**src/rtl/seq_sub_32b_pkg.sv**
```systemverilog
// Shared ALU-block definitions: FSM state encodings and default slice count.
package seq_sub_32b_pkg;

  localparam int NBYTES_DEF = 4;

  typedef enum logic {
    ST_IDLE = 1'b0,
    ST_RUN  = 1'b1
  } state_t;

endpackage

```
**src/rtl/seq_sub_32b_subtractor_8b.sv**
```systemverilog
// Combinational 8-bit subtract slice: byte adder fed with inverted B, borrow = ~carry.
module seq_sub_32b_subtractor_8b (
  input  logic [7:0] a,
  input  logic [7:0] b,
  input  logic       bin,
  output logic [7:0] diff,
  output logic       bout
);

  logic [8:0] sum;

  // a - b - bin == a + ~b + ~bin
  assign sum  = {1'b0, a} + {1'b0, ~b} + {8'd0, ~bin};
  assign diff = sum[7:0];
  assign bout = ~sum[8];

endmodule

```
**src/rtl/seq_sub_32b.sv**
```systemverilog
// Byte-serial subtractor: one 8-bit slice, borrow rippled between bytes through a register.
//
// state   | meaning
// ST_IDLE | ready, waiting for start; result/flags hold last completion
// ST_RUN  | one byte per cycle, byte k_q written into the working register
module seq_sub_32b
  import seq_sub_32b_pkg::*;
#(
  parameter int NBYTES = NBYTES_DEF
) (
  input  logic                  clk,
  input  logic                  rst,
  input  logic                  start,
  input  logic [8*NBYTES-1:0]   A,
  input  logic [8*NBYTES-1:0]   B,
  output logic                  ready,
  output logic                  done,
  output logic [8*NBYTES-1:0]   diff,
  output logic                  borrow,
  output logic                  zero,
  output logic                  sign,
  output logic                  ovf
);

  localparam int W  = 8 * NBYTES;
  localparam int KW = (NBYTES > 1) ? $clog2(NBYTES) : 1;
  localparam logic [KW-1:0] K_LAST = KW'(NBYTES - 1);

  state_t          state_q, state_d;
  logic [KW-1:0]   k_q, k_d;
  logic            bin_q, bin_d;
  logic [W-1:0]    a_q, a_d, b_q, b_d;
  logic [W-1:0]    work_q, work_d;
  logic [W-1:0]    diff_q, diff_d;
  logic            done_q, done_d;
  logic            borrow_q, borrow_d, zero_q, zero_d, sign_q, sign_d, ovf_q, ovf_d;

  logic [7:0]      a_byte, b_byte, s_byte;
  logic            s_bout;

  assign a_byte = a_q[8*k_q +: 8];
  assign b_byte = b_q[8*k_q +: 8];

  seq_sub_32b_subtractor_8b u_slice (
    .a    (a_byte),
    .b    (b_byte),
    .bin  (bin_q),
    .diff (s_byte),
    .bout (s_bout)
  );

  always_comb begin
    state_d  = state_q;
    k_d      = k_q;
    bin_d    = bin_q;
    a_d      = a_q;
    b_d      = b_q;
    work_d   = work_q;
    diff_d   = diff_q;
    done_d   = 1'b0;
    borrow_d = borrow_q;
    zero_d   = zero_q;
    sign_d   = sign_q;
    ovf_d    = ovf_q;
    case (state_q)
      ST_IDLE: begin
        if (start) begin
          a_d     = A;
          b_d     = B;
          k_d     = '0;
          bin_d   = 1'b0;
          state_d = ST_RUN;
        end
      end
      ST_RUN: begin
        work_d[8*k_q +: 8] = s_byte;
        bin_d = s_bout;
        k_d   = k_q + 1'b1;
        // Last byte: publish the completed word and its flags in the same edge.
        if (k_q == K_LAST) begin
          state_d  = ST_IDLE;
          k_d      = '0;
          bin_d    = 1'b0;
          done_d   = 1'b1;
          diff_d   = work_d;
          borrow_d = s_bout;
          zero_d   = (work_d == '0);
          sign_d   = work_d[W-1];
          ovf_d    = (a_q[W-1] ^ b_q[W-1]) & (work_d[W-1] ^ a_q[W-1]);
        end
      end
      default: state_d = ST_IDLE;
    endcase
  end

  always_ff @(posedge clk or posedge rst) begin
    if (rst) begin
      state_q  <= ST_IDLE;
      k_q      <= '0;
      bin_q    <= 1'b0;
      a_q      <= '0;
      b_q      <= '0;
      work_q   <= '0;
      diff_q   <= '0;
      done_q   <= 1'b0;
      borrow_q <= 1'b0;
      zero_q   <= 1'b0;
      sign_q   <= 1'b0;
      ovf_q    <= 1'b0;
    end else begin
      state_q  <= state_d;
      k_q      <= k_d;
      bin_q    <= bin_d;
      a_q      <= a_d;
      b_q      <= b_d;
      work_q   <= work_d;
      diff_q   <= diff_d;
      done_q   <= done_d;
      borrow_q <= borrow_d;
      zero_q   <= zero_d;
      sign_q   <= sign_d;
      ovf_q    <= ovf_d;
    end
  end

  assign ready  = (state_q == ST_IDLE);
  assign done   = done_q;
  assign diff   = diff_q;
  assign borrow = borrow_q;
  assign zero   = zero_q;
  assign sign   = sign_q;
  assign ovf    = ovf_q;

endmodule

```
**config.mk**
```make
export PLATFORM = asap7
export DESIGN_NAME = seq_sub_32b
export DESIGN_NICKNAME = d
export VERILOG_FILES = /design/src/rtl/seq_sub_32b_pkg.sv /design/src/rtl/seq_sub_32b_subtractor_8b.sv /design/src/rtl/seq_sub_32b.sv
export SDC_FILE = /design/constraint.sdc
export NUM_CORES = 1
export LEC_CHECK = 0
export BUFFER_PORTS_ARGS = -buffer_cell BUFx2_ASAP7_75t_R
export CAP_MARGIN = 20
export CORE_AREA = 1 1 16.5 16.7
export CORNER = TC
export CTS_CLUSTER_DIAMETER = 50
export DETAILED_ROUTE_END_ITERATION = 8
export DIE_AREA = 0 0 17.5 17.7
export PLACE_DENSITY = 0.73
export SETUP_SLACK_MARGIN = 5.0
export SYNTH_ARGS = -nofsm -noshare
export SYNTH_HDL_FRONTEND = slang
export SYNTH_SLANG_ARGS = --single-unit
```
**constraint.sdc**
```tcl
# times in ps, capacitances in fF
create_clock -name clk -period 1230 [get_ports clk]
set_input_delay 246 -clock clk [delete_from_list [all_inputs] [get_ports clk]]
set_output_delay 246 -clock clk [all_outputs]
set_load 3 [all_outputs]
```
Word-level counts from Yosys, hierarchy flattened
Cells that the tools add are included.
{"block": "totals", "memories": 0, "output_inout_bits": 38, "ramBits": 0, "rom_bits": 0, "reg_bits": 137, "latch_bits": 0, "wordCells": 44}
{"block": "classes", "n_mux": 12, "mul": 0, "n_lt_le_gt_ge": 0, "n_addsub": 4, "n_div": 0, "reduce_logical": 3, "n_eq_ne": 2, "shift": 4, "bitwise_logic": 7}
{"cell": "$shiftx A32 B6 Y8", "n": 2}
{"cell": "$neg A5 Y34", "n": 1}
{"cell": "$shift A8 B34 Y32 const A", "n": 1}
{"cell": "$shiftx A8 B34 Y32", "n": 1}
{"cell": "$bwmux W32", "n": 1}
{"cell": "$logic_not A32 Y1", "n": 1}
{"cell": "$add A8 B8 Y9", "n": 1}
{"cell": "$add A9 B1 Y9", "n": 1}
{"cell": "$not A8 Y8", "n": 1}
{"cell": "$mux W1", "n": 6}
{"cell": "$mux W2", "n": 2}
{"cell": "$pmux W1 S2", "n": 2}
{"cell": "$pmux W2 S2", "n": 1}
{"cell": "$reduce_and A2 Y1", "n": 2}
{"cell": "$not A1 Y1", "n": 3}
{"cell": "$add A2 B1 Y2 const B", "n": 1}
{"cell": "$eq A2 B2 Y1 const B", "n": 1}
{"cell": "$ne A2 B2 Y1 const B", "n": 1}
{"cell": "$xor A1 B1 Y1", "n": 2}
{"cell": "$and A1 B1 Y1", "n": 1}

Logic depth before layout (Yosys ltp)
Gate-level depths: netlist of the first run.
{"block": "depth", "word_depth": 8, "ltp_mapped": 17}

Cells and area by module
A second synthesis of the first run with hierarchy kept.
{"block": "unflattened", "hier_cells": 697, "hier_area_um2": 100.660}
{"module": "seq_sub_32b", "area_each_um2": 94.333, "cells_each": 640, "instances": 1, "seq_area_each_um2": 50.039}
{"module": "seq_sub_32b_subtractor_8b", "area_each_um2": 6.328, "cells_each": 57, "instances": 1, "seq_area_each_um2": 0.000}

Worst setup path after synthesis of the first run
Ideal clock, no wire load.
{"block": "synth_timing", "path_type": "register to register", "start": "register k_q[0]", "end": "register zero_q, in the netlist zero", "path_slack_ps": 665.5, "synth_period_minus_slack_ps": 564.5, "path_stages_with_launch": 16, "setup_ps": 22.1, "t_arrival_ps": 542.4, "path_cell_list": "DFFASRHQNx1 -> BUFx6f -> BUFx2 -> BUFx2 -> AND2x2 -> AO21x1 -> OR2x2 -> OA21x2 -> FAx1 -> FAx1 -> INVx1 -> AND5x1 -> AND4x1 -> AND5x1 -> AND5x1 -> AO32x1"}
{"block": "synth_via", "elab_chain_len": 7}
{"item": "start, declared", "line_no": "seq_sub_32b.sv:30", "source": "logic [KW-1:0] k_q, k_d;"}
{"item": "start signal, assigned", "line_no": "seq_sub_32b.sv:112", "source": "k_q <= k_d;"}
{"item": "$shiftx A32 B6 Y8", "line_no": "seq_sub_32b.sv:42", "source": "assign b_byte = b_q[8*k_q +: 8];"}
{"item": "$not A8 Y8", "line_no": "seq_sub_32b_subtractor_8b.sv:13", "source": "assign sum = {1'b0, a} + {1'b0, ~b} + {8'd0, ~bin};"}
{"item": "$add A8 B8 Y9", "line_no": "seq_sub_32b_subtractor_8b.sv:13"}
{"item": "$add A9 B1 Y9", "line_no": "seq_sub_32b_subtractor_8b.sv:13"}
{"item": "$shiftx A8 B34 Y32", "line_no": "seq_sub_32b.sv:76", "source": "work_d[8*k_q +: 8] = s_byte;"}
{"item": "$bwmux W32", "line_no": "seq_sub_32b.sv:76"}
{"item": "$logic_not A32 Y1", "line_no": "seq_sub_32b.sv:87", "source": "zero_d = (work_d == '0);"}
{"item": "end signal, assigned", "line_no": "seq_sub_32b.sv:120", "source": "zero_q <= zero_d;"}
{"item": "end, declared", "line_no": "seq_sub_32b.sv:36", "source": "logic borrow_q, borrow_d, zero_q, zero_d, sign_q, sign_d, ovf_q, ovf_d;"}
Parallel ways exist; a longest one is shown, timed or not.
A chain may end at the register's enable or synchronous reset.

Worst setup path after layout of the first run
Ends and elaborated chain as after synthesis.

==> run_results.csv, run 1 <==
group,metric,value,unit
run_status,status,"complete, but fails checks",
run_status,violations,"slew limit",
cells_and_area,area_delta_synth_final,18.2,%
detailed_routing,wl_per_cell,1.96,um
sta,hold_viol_final,0,
yosys,ys_seq_area_share,47.8,%
floorplanning,design.die.area,310,um2
min_path,hold_path.class,"reg2reg",
flow_run,maxCapViolCount,0,
setup_path,start_kind,"flip-flop",
yosys,ys_warn_count,1,
grt,use_m4,2.84,%
yosys,synthFlopType,"DFFASRHQNx1",
setup_path,critPathCaptureType,"flip-flop",
clock_tree,cts_made_buffers,17,
clock_tree,cts_root_buf,"BUFx4",
sta,fin_crit_sh,49.7,%
floorplanning,core_area,238,um2
place,place_hpwl,1.48,mm
setup_path,path_class,"reg2reg",
power_and_ir_drop,p_leak,82.9,nW
sta,worst_slew_pin_slew,362,ps
place,place.port_buffers,104,
clock_tree,cts_max_level,4,
detailed_routing,drt-m2-wl,789,um
detailed_routing,totalWireLength,2.04,mm
detailed_routing,avgViaCountPerCell,6.76,
clock_tree,postCtsSetupBuffers,0,
grt,use_m3,15.9,%
floorplanning,ioPinCount,105,
yosys,synthCells,695,
yosys,syn_area,106,um2
yosys,netlist_top_cells_area,"DFFASRHQNx1 (48%), OA21x2 (11%), NAND2x1 (10%)",
detailed_routing,wl_m4,165,um
detailed_routing,firstDrtPassIters,4,
power_and_ir_drop,ir_drop,2.74,mV
cells_and_area,utilization,52.8,%
clock_tree,cts_resized,0,
setup_path,worstPathRequired,1293,ps
cells_and_area,antenna-diode-count,0,
grt,grt_overflow,0,
floorplanning,fp.dieW,17.5,um
clock_tree,clk_latency,86,ps
sta,fin_worst_skew,8.12,ps
sta,slew_headroom,-13.0,%
clock_tree,hold_buffers,0,
sta,period_minus_slack,611,ps
grt,grt_pass1_wl,3.26,mm
floorplanning,rows,57,
yosys,synth.distinct_cells,43,
sta,rsz0062_at_grt,"no",
place,dp.cells,1007,
grt,grt_pass1_vias,6294,
grt,grt_use_m2,19.3,%
grt,grt_max_degree,129,
sta,final.setup.tns,0,ps
power_and_ir_drop,powerDensity,7560,mW/mm2
cells_and_area,layout-drive-gt1-share,40.2,%
setup_path,crit_fanout,55,
yosys,async_flop_share,100,%
detailed_routing,drtAntennaViolNets,0,
clock_tree,cts_tree,"built",
sta,slew_violations,60,
clock_tree,numClockSinks,134,
yosys,yosys.area.top_type,"DFFASRHQNx1",
grt,top_usage_layer,"M2",
detailed_routing,first_iter_violations,184,
detailed_routing,route.m3.wl,1.02,mm
yosys,synth_top_area_share,47.8,%
grt,track_usage,8.14,%
cells_and_area,fin_cells,1039,
yosys,avgSynthCellArea,0.153,um2
floorplanning,initial_core_util,44.7,%
floorplanning,die_h,17.7,um
clock_tree,path_clk_slew,15,ps
clock_tree,max-clock-path-buffers,2,
cells_and_area,final_nets,982,
sta,setup_violations,0,
detailed_routing,vias,7021,
detailed_routing,drc,0,
setup_path,crit_arrival,674,ps
yosys,yosys_register_bits,134,
place,routabilityCongestion,0.558,
sta,fmax,1640,MHz
-- metrics by stage --
step	area, um2	setup WS, ps	power [mW]	hold WS, ps
floorplan	112	623	0.755	54.4
global placement	120	639	0.808	56.6
detailed placement	120	632	0.814	57.0
CTS	125	631	0.948	56.7
global route	125	593	0.984	58.0
finish	125	619	0.949	56.4
-- cells in the final DEF (no fill, tap or decap), types with 2 or more instances in the layout --
cell type | netlist | final
INVx1 | 60 | 58
DFFASRHQNx1 | 134 | 134
AO32x1 | 4 | 4
OA21x2 | 115 | 115
FAx1 | 2 | 2
BUFx2 | 36 | 106
AO211x2 | 22 | 22
AO21x1 | 20 | 20
BUFx3 | 2 | 4
OAI21x1 | 13 | 13
AND4x1 | 5 | 5
INVx3 | 1 | 2
OA22x2 | 3 | 3
NAND2x1 | 126 | 126
XOR2x2 | 2 | 2
BUFx8 | 0 | 4
XNOR2x2 | 4 | 4
AND3x1 | 7 | 7
AOI211x1 | 8 | 8
INVx2 | 1 | 2
NOR2x1 | 10 | 10
OR3x1 | 7 | 7
AO221x1 | 2 | 2
AND5x1 | 6 | 6
BUFx10 | 0 | 20
INVx4 | 0 | 3
OR2x2 | 17 | 17
AND2x2 | 33 | 33
TIEHIx1 | 1 | 134
AOI21x1 | 6 | 6
OR4x1 | 3 | 3
OA211x2 | 24 | 24
AO22x1 | 4 | 4
-- final timing paths --
| check | startpoint | cells past startpoint | slack (ps) | end |
|---|---|---|---|---|
| setup / recovery | k_q[0] | 13 | 619 | zero |
| hold / removal | diff[29] | 1 | 56 | diff[29] |
| setup reg to reg | k_q[0] | 13 | 619 | zero |
| hold reg to reg | diff[29] | 1 | 56 | diff[29] |
| max in group asynchronous | rst | 4 | 844 | b_q[8] |
| min in group asynchronous | rst | 2 | 176 | a_q[18] |
-- registers in the layout, summed over array words and instances, names as in the netlist --
name / flops
state_q: 1
work_q: 30
borrow: 1
bin_q: 1
b_q: 32
ovf: 1
a_q: 32
k_q: 2
done: 1
diff: 32
zero: 1
-- where the power goes --
part | switching (mW) | total, mW | internal [mW]
logic | 0.272 | 0.533 | 0.261
clock network | 0.0510 | 0.135 | 0.0841
registers | 0.0528 | 0.280 | 0.227
-- logic make-up (layout without fill, tap and decap cells) --
| family | count (synthesis) | after routing | share of synthesized area [%] |
|---|---|---|---|
| fa+ha+maj | 3 | 3 | 0.508 |
| xor+xnor | 6 | 6 | 0.906 |
| flops | 134 | 134 | 47.8 |
| buf+inv | 106 | 203 | 6.17 |
| compound gates | 226 | 226 | 26.0 |
| other cells | 1 | 134 | 0.0412 |
| simple gates | 219 | 219 | 18.5 |
-- cell usage after synthesis (all sizes together), types with 2 or more instances --
master     instances
DFFASRHQN        134
NAND2            126
OA21             115
INV               62
BUF               44
AND2              33
OA211             24
AO211             22
AO21              20
OR2               17
OAI21             13
NOR2              11
AND3               8
AOI211             8
OR3                8
AND5               6
AOI21              6
AND4               5
AO22               4
AO32               4
XNOR2              4
OA22               3
OR4                3
AO221              2
FA                 2
XOR2               2
-- critical path, cell delays in order (launching register included) --
cell,delay [ps]
DFFASRHQNx1,64
BUFx3,62
AND2x2,44
AO21x1,22
OR2x2,23
OA21x2,20
FAx1,32
FAx1,100
INVx1,28
AND5x1,43
AND4x1,31
AND5x1,40
AND5x1,41
AO32x1,24
-- routing by layer --
layer	share of wire (%)	vias to the layer above
M7	0	-
M6	0	0
M5	2.9	2
M4	8.1	69
M3	50	365
M2	39	3938
M1	-	2647
-- area by class of cell --
| cell class | count | area (um2) |
|---|---|---|
| multi-input cells | 454 | 48.8 |
| clock inverters | 4 | 0.350 |
| flip-flops and latches | 134 | 50.8 |
| clock buffers | 27 | 5.03 |
| well taps | 114 | 3.32 |
| tie cells | 134 | 5.86 |
| fillers | 1215 | 112 |
| inverters | 62 | 2.81 |
| repair buffers | 110 | 8.51 |
Note: power is estimated with default switching activity, not from simulation.
==> inputs of run 2 (changes only) <==
ABC_AREA = 1   (was unset)
CORE_AREA = 1 1 16.9 17.1   (was 1 1 16.5 16.7)
DIE_AREA = 0 0 17.9 18.1   (was 0 0 17.5 17.7)
PLACE_DENSITY = 0.72   (was 0.73)
clock period = 570 ps   (was 1230 ps; I/O delays follow)
==> run_results.csv, run 2 <==
group,metric,value,unit
setup_path,crit_family,"simple AND/OR/NAND/NOR gates",
cells_and_area,final_common_cell,"NOR2x1",
place,post-place-ws,3.99,ps
clock_tree,max-clock-path-buffers,2,
yosys,synth.distinct_cells,33,
yosys,synthFlopType,"DFFASRHQNx1",
setup_path,r2r-end,"zero",
sta,fin_crit_sh,94.0,%
setup_path,crit_fanout,13,
cells_and_area,fill_cells,1391,
setup_path,r2r-start,"k_q[0]",
cells_and_area,layout-drive-gt1-share,22.1,%
cells_and_area,final_cell_mix,"NOR2x1 (196), DFFASRHQNx1 (136), TIEHIx1 (136)",
sta,rsz0062_at_grt,"no",
setup_path,crit_top_cell,"NOR2x1",
cells_and_area,final_nets,1114,
setup_path,worstPathRequired,646,ps
setup_path,crit_buf_inv,5,
setup_path,r2r_setup_slack,34,ps
yosys,async_flop_share,100,%
setup_path,crit_cells,23,
clock_tree,cts_root_buf,"BUFx4",
cells_and_area,fin_cells,1175,
min_path,min_from,"A[13]",
cells_and_area,antenna-diode-count,0,
floorplanning,die_h,18.1,um
yosys,ys_seq_area_share,46.4,%
floorplanning,ioPinCount,105,
run_status,status,"finished, final reports clean",
clock_tree,cts_max_level,4,
detailed_routing,vias,7331,
sta,slew_headroom,30.1,%
setup_path,cp_slowest_stage_delay,61,ps
yosys,synthTopCellsByCount,"NOR2x1 (196), DFFASRHQNx1 (136), AO21x1 (122)",
place,routabilityCongestion,0.552,
floorplanning,design.die.area,324,um2
setup_path,critPathCaptureType,"flip-flop",
detailed_routing,drtAntennaViolNets,0,
min_path,hold_end,"a_q[13]",
sta,hold_viol_final,0,
detailed_routing,avgViaCountPerCell,6.24,
yosys,synth_most_common_cell,"NOR2x1",
detailed_routing,firstDrtPassIters,3,
clock_tree,path_clk_slew,15,ps
sta,fmax,1870,MHz
yosys,ys_warn_count,1,
detailed_routing,totalWireLength,2.16,mm
grt,grt_pass1_wl,3.40,mm
clock_tree,clk_latency,84,ps
grt,grt_max_degree,87,
setup_path,slowest_stage,"FAx1",
min_path,hold_depth,2,
setup_path,start_kind,"flip-flop",
sta,worst_slew_pin_slew,224,ps
sta,period_minus_slack,536,ps
clock_tree,hold_buffers,0,
grt,grt_overflow,0,
min_path,hold_path.class,"in2reg",
sta,slew_violations,0,
floorplanning,initial_core_util,44.1,%
place,dp.cells,1132,
flow_run,maxCapViolCount,0,
setup_path,path_class,"reg2reg",
sta,fin_ws,34.4,ps
floorplanning,core_area,252,um2
sta,whs,49.7,ps
yosys,syn_area,111,um2
clock_tree,cts_tree,"built",
yosys,yosys_register_bits,136,
cells_and_area,area_delta_synth_final,18.8,%
setup_path,crit_arrival,611,ps
yosys,synth_top_area_share,46.4,%
grt,grt_pass1_vias,6830,
yosys,avgSynthCellArea,0.139,um2
detailed_routing,wl_per_cell,1.84,um
floorplanning,rows,59,
clock_tree,cts_made_buffers,17,
yosys,netlist_top_cells_area,"DFFASRHQNx1 (46%), NOR2x1 (15%), AO21x1 (9.6%)",
sta,setup_violations,0,
clock_tree,numClockSinks,136,
detailed_routing,first_iter_violations,165,
setup_path,rr_worst_depth,23,
yosys,synthCells,801,
sta,fin_worst_skew,5.51,ps
setup_path,critical_path.cell_chain,"BUFx6f -> INVx11 -> NOR2x2 -> INVx2 -> BUFx6f -> OA22x2 -> NAND2x1 -> FAx1 -> FAx1 -> BUFx3 -> NOR2x1 -> NOR2x1 -> NOR3x1 -> NAND2x1 -> NOR3x1 -> OAI21x1 -> NOR2x1 -> NAND2x1 -> NOR2x1 -> NAND3x1 -> NOR2x1 -> NAND2x1 -> OAI21x1",
place,place.port_buffers,104,
place,place_hpwl,1.58,mm
grt,track_usage,8.19,%
yosys,yosys.area.top_type,"DFFASRHQNx1",
floorplanning,fp.dieW,17.9,um
detailed_routing,drc,0,
## run 2: cell count changes in the layout (fill, tap and decap cells not counted), sizes merged, moves of 30 or more
cell,previous run,this run
NOR2,11,200
AO21,20,122
OA21,115,22
NAND2,126,54
AOI21,6,38
INV,66,96
## run 2: cell families after synthesis
kind of cell | share of synthesized area [%]
simple gates | 23.6
compound gates | 20.7
flops | 46.4
buf+inv | 7.66
xor+xnor | 1.19
fa+ha+maj | 0.367
other cells | 0.0393
## run 2: worst max-delay path by stage
stage / start / end / slack [ps]
finish: k_q[0] / zero / 34
global route: k_q[0] / zero / 12
CTS: k_q[0] / zero / 10
detailed placement: k_q[1] / zero / 4
global placement: k_q[1] / zero / 11
floorplan: k_q[0] / zero / -26
## run 2: metal layers
metal	wire [um]	up-vias	part of all wire, %	track usage, %
M1	-	2874	-	-
M2	797	4042	37	18.0
M3	1130	355	52	17.2
M4	166	60	7.7	2.63
M5	67	0	3.1	2.23
M6	0	0	0	0
M7	0	-	0	0
## run 2: repair_timing
| action | in CTS | in global routing |
|---|---|---|
| gates cloned | 0 | 1 |
| endpoints found under the setup margin | 1 | 1 |
| resized for setup | 0 | 9 |
| pin swaps | 1 | 4 |
| setup buffers | 2 | 9 |
## run 2: metrics by stage
step	utilization (%)	setup TNS [ps]	cell area [um2]
final	52.4	0	132
after global routing	52.4	0	132
after CTS	52.0	0	131
after detailed placement	49.8	0	126
after global placement	49.8	0	126
after floorplan	-	-25.6	117
## run 2: cell type report
| type | count | area (um2) | area share [%] |
|---|---|---|---|
| Inverter | 90 | 4.29 | 3.24 |
| Tap cell | 118 | 3.44 | 2.60 |
| Timing Repair Buffer | 132 | 10.6 | 7.99 |
| Clock inverter | 5 | 0.408 | 0.309 |
| Sequential cell | 136 | 51.6 | 39.0 |
| Clock buffer | 26 | 4.77 | 3.61 |
| Multi-Input combinational cell | 531 | 51.1 | 38.6 |
| Timing Repair inverter | 1 | 0.0875 | 0.0662 |
| Tie cell | 136 | 5.95 | 4.50 |
## run 2: worst register-to-register path: cells and delay by family, from the launching register on
family / cells / stage delay [ps]
buffers and inverters: 5 / 112
adders and majority gates: 2 / 105
and+or+nand+nor: 13 / 204
AOI/OAI and AO/OA: 3 / 49
DFF: 1 / 59
Power of run 2 is not shown: default switching activity piles up to over one toggle a cycle in this logic, so the estimate is an artifact.
==> inputs of run 3 (changes only) <==
CORE_AREA = 1 1 12.3 23.6   (was 1 1 16.9 17.1)
DIE_AREA = 0 0 13.3 24.6   (was 0 0 17.9 18.1)
==> run_results.csv, run 3 (synthesis gave the netlist of run 2 again) <==
group,metric,value,unit
clock_tree,cts_root_buf,"BUFx8",
setup_path,critical_path.cell_chain,"BUFx3 -> INVx11 -> NOR2x2 -> INVx2 -> OA22x2 -> OA21x2 -> OA21x2 -> FAx1 -> FAx1 -> BUFx3 -> NAND2x1 -> NAND2x1 -> NOR3x1 -> NAND2x1 -> NOR3x1 -> OAI21x1 -> NOR2x1 -> NAND2x1 -> NOR2x1 -> NAND3x1 -> NOR2x1 -> NAND2x1 -> OAI21x1",
setup_path,cp_slowest_stage_delay,66,ps
setup_path,crit_path_end,"zero",
floorplanning,fp.dieW,13.3,um
setup_path,r2r-end,"zero",
place,place_hpwl,1.75,mm
floorplanning,design.die.area,327,um2
detailed_routing,totalWireLength,2.26,mm
cells_and_area,layout-drive-gt1-share,21.7,%
sta,fin_crit_sh,92.9,%
min_path,hold_path.class,"in2async",
grt,grt_overflow,0,
setup_path,crit_arrival,600,ps
cells_and_area,multiInputGateArea,51.1,um2
grt,grt_pass1_wl,3.66,mm
clock_tree,numClockSinks,136,
sta,setup_violations,0,
setup_path,crit_fanout,5,
cells_and_area,final_nets,1109,
clock_tree,cts_resized,0,
setup_path,worstPathRequired,640,ps
floorplanning,initial_core_util,44.2,%
clock_tree,hold_buffers,0,
sta,fin_worst_skew,8.88,ps
sta,fmax,1890,MHz
cells_and_area,antenna-diode-count,0,
detailed_routing,drc,0,
setup_path,slowest_stage,"FAx1",
clock_tree,cts_made_buffers,17,
detailed_routing,firstDrtPassIters,4,
run_status,status,"finished, final reports clean",
detailed_routing,first_iter_violations,170,
sta,worst_slew_pin_slew,296,ps
floorplanning,rows,83,
cells_and_area,final_common_cell,"NOR2x1",
setup_path,r2r_setup_slack,40,ps
flow_run,maxCapViolCount,0,
cells_and_area,utilization,53.5,%
cells_and_area,seqCellArea,51.6,um2
grt,grt_pass1_vias,7144,
setup_path,crit_top_cell,"NAND2x1",
setup_path,path_class,"reg2reg",
detailed_routing,wl_m4,122,um
sta,period_minus_slack,530,ps
setup_path,critPathCaptureType,"flip-flop",
detailed_routing,vias,7204,
cells_and_area,area_delta_synth_final,21.2,%
sta,slew_violations,0,
place,place.port_buffers,104,
setup_path,rr_worst_depth,23,
clock_tree,cts_tree,"built",
sta,hold_viol_final,0,
clock_tree,max-clock-path-buffers,2,
grt,grt_max_degree,130,
grt,track_usage,8.88,%
floorplanning,ioPinCount,105,
cells_and_area,final_cell_mix,"NOR2x1 (196), DFFASRHQNx1 (136), TIEHIx1 (136)",
detailed_routing,avgViaCountPerCell,5.91,
place,routabilityCongestion,0.585,
clock_tree,path_clk_slew,13,ps
setup_path,setup.worst_path.start,"k_q[0]",
detailed_routing,route.m3.wl,1.29,mm
setup_path,start_kind,"flip-flop",
detailed_routing,drt-m2-wl,737,um
floorplanning,die_h,24.6,um
sta,slew_headroom,7.34,%
clock_tree,cts_max_level,4,
setup_path,r2r-start,"k_q[0]",
floorplanning,core_area,252,um2
clock_tree,clk_latency,82,ps
cells_and_area,fill_cells,1401,
detailed_routing,wl_per_cell,1.86,um
detailed_routing,drtAntennaViolNets,0,
sta,rsz0062_at_grt,"no",
-- run 3: per-layer routing --
metal	track usage, %	share of wire, %	up-vias
M7	0	0	-
M6	0	0	0
M5	3.64	4.9	0
M4	2.56	5.4	68
M3	20.3	57	265
M2	16.6	33	4008
M1	-	-	2863
-- run 3: layout make-up --
class | count | share of cell area [%]
Multi-Input combinational cell | 531 | 37.9
Inverter | 90 | 3.16
Tap cell | 166 | 3.59
Sequential cell | 136 | 38.3
Clock buffer | 24 | 4.79
Timing Repair Buffer | 128 | 7.32
Tie cell | 136 | 4.42
Clock inverter | 8 | 0.541
-- run 3: worst max-delay path, delay by kind of cell (launching register included) --
| kind | cells | cell delay [ps] |
|---|---|---|
| AO/OA/AOI/OAI | 5 | 82 |
| adder cells (fa/ha/maj) | 2 | 107 |
| buffers and inverters | 4 | 83 |
| flip-flops | 1 | 59 |
| AND/OR/NAND/NOR | 12 | 187 |
-- run 3: repair_timing --
| item | in CTS | in global routing |
|---|---|---|
| setup buffers | 1 | 3 |
| endpoints found under the hold margin | 0 | 0 |
| setup endpoints to repair | 1 | 1 |
| pin swaps | 1 | 1 |
-- run 3: per-stage QoR --
stage | setup slack (ps) | std cells | hold slack (ps) | area, um2 | TNS (ps)
2_1_floorplan | -25.6 | 936 | 66.7 | 117 | -25.6
3_3_place_gp | -9.94 | 1183 | 70.0 | 127 | -9.94
3_5_place_dp | -15.5 | 1183 | 69.9 | 127 | -15.5
4_1_cts | 30.6 | 1216 | 50.9 | 134 | 0
5_1_grt | 14.9 | 1219 | 51.1 | 135 | 0
6_report | 40.3 | 1219 | 50.2 | 135 | 0
-- run 3: worst min path at each step --
stage / endpoint / from
3_5_place_dp: diff[23] / diff[23]
5_1_grt: a_q[22] / A[22]
3_3_place_gp: work_q[2] / work_q[2]
6_report: diff[30] / rst
4_1_cts: b_q[5] / B[5]
2_1_floorplan: ovf / ovf
Power of run 3 is left out for the same reason.
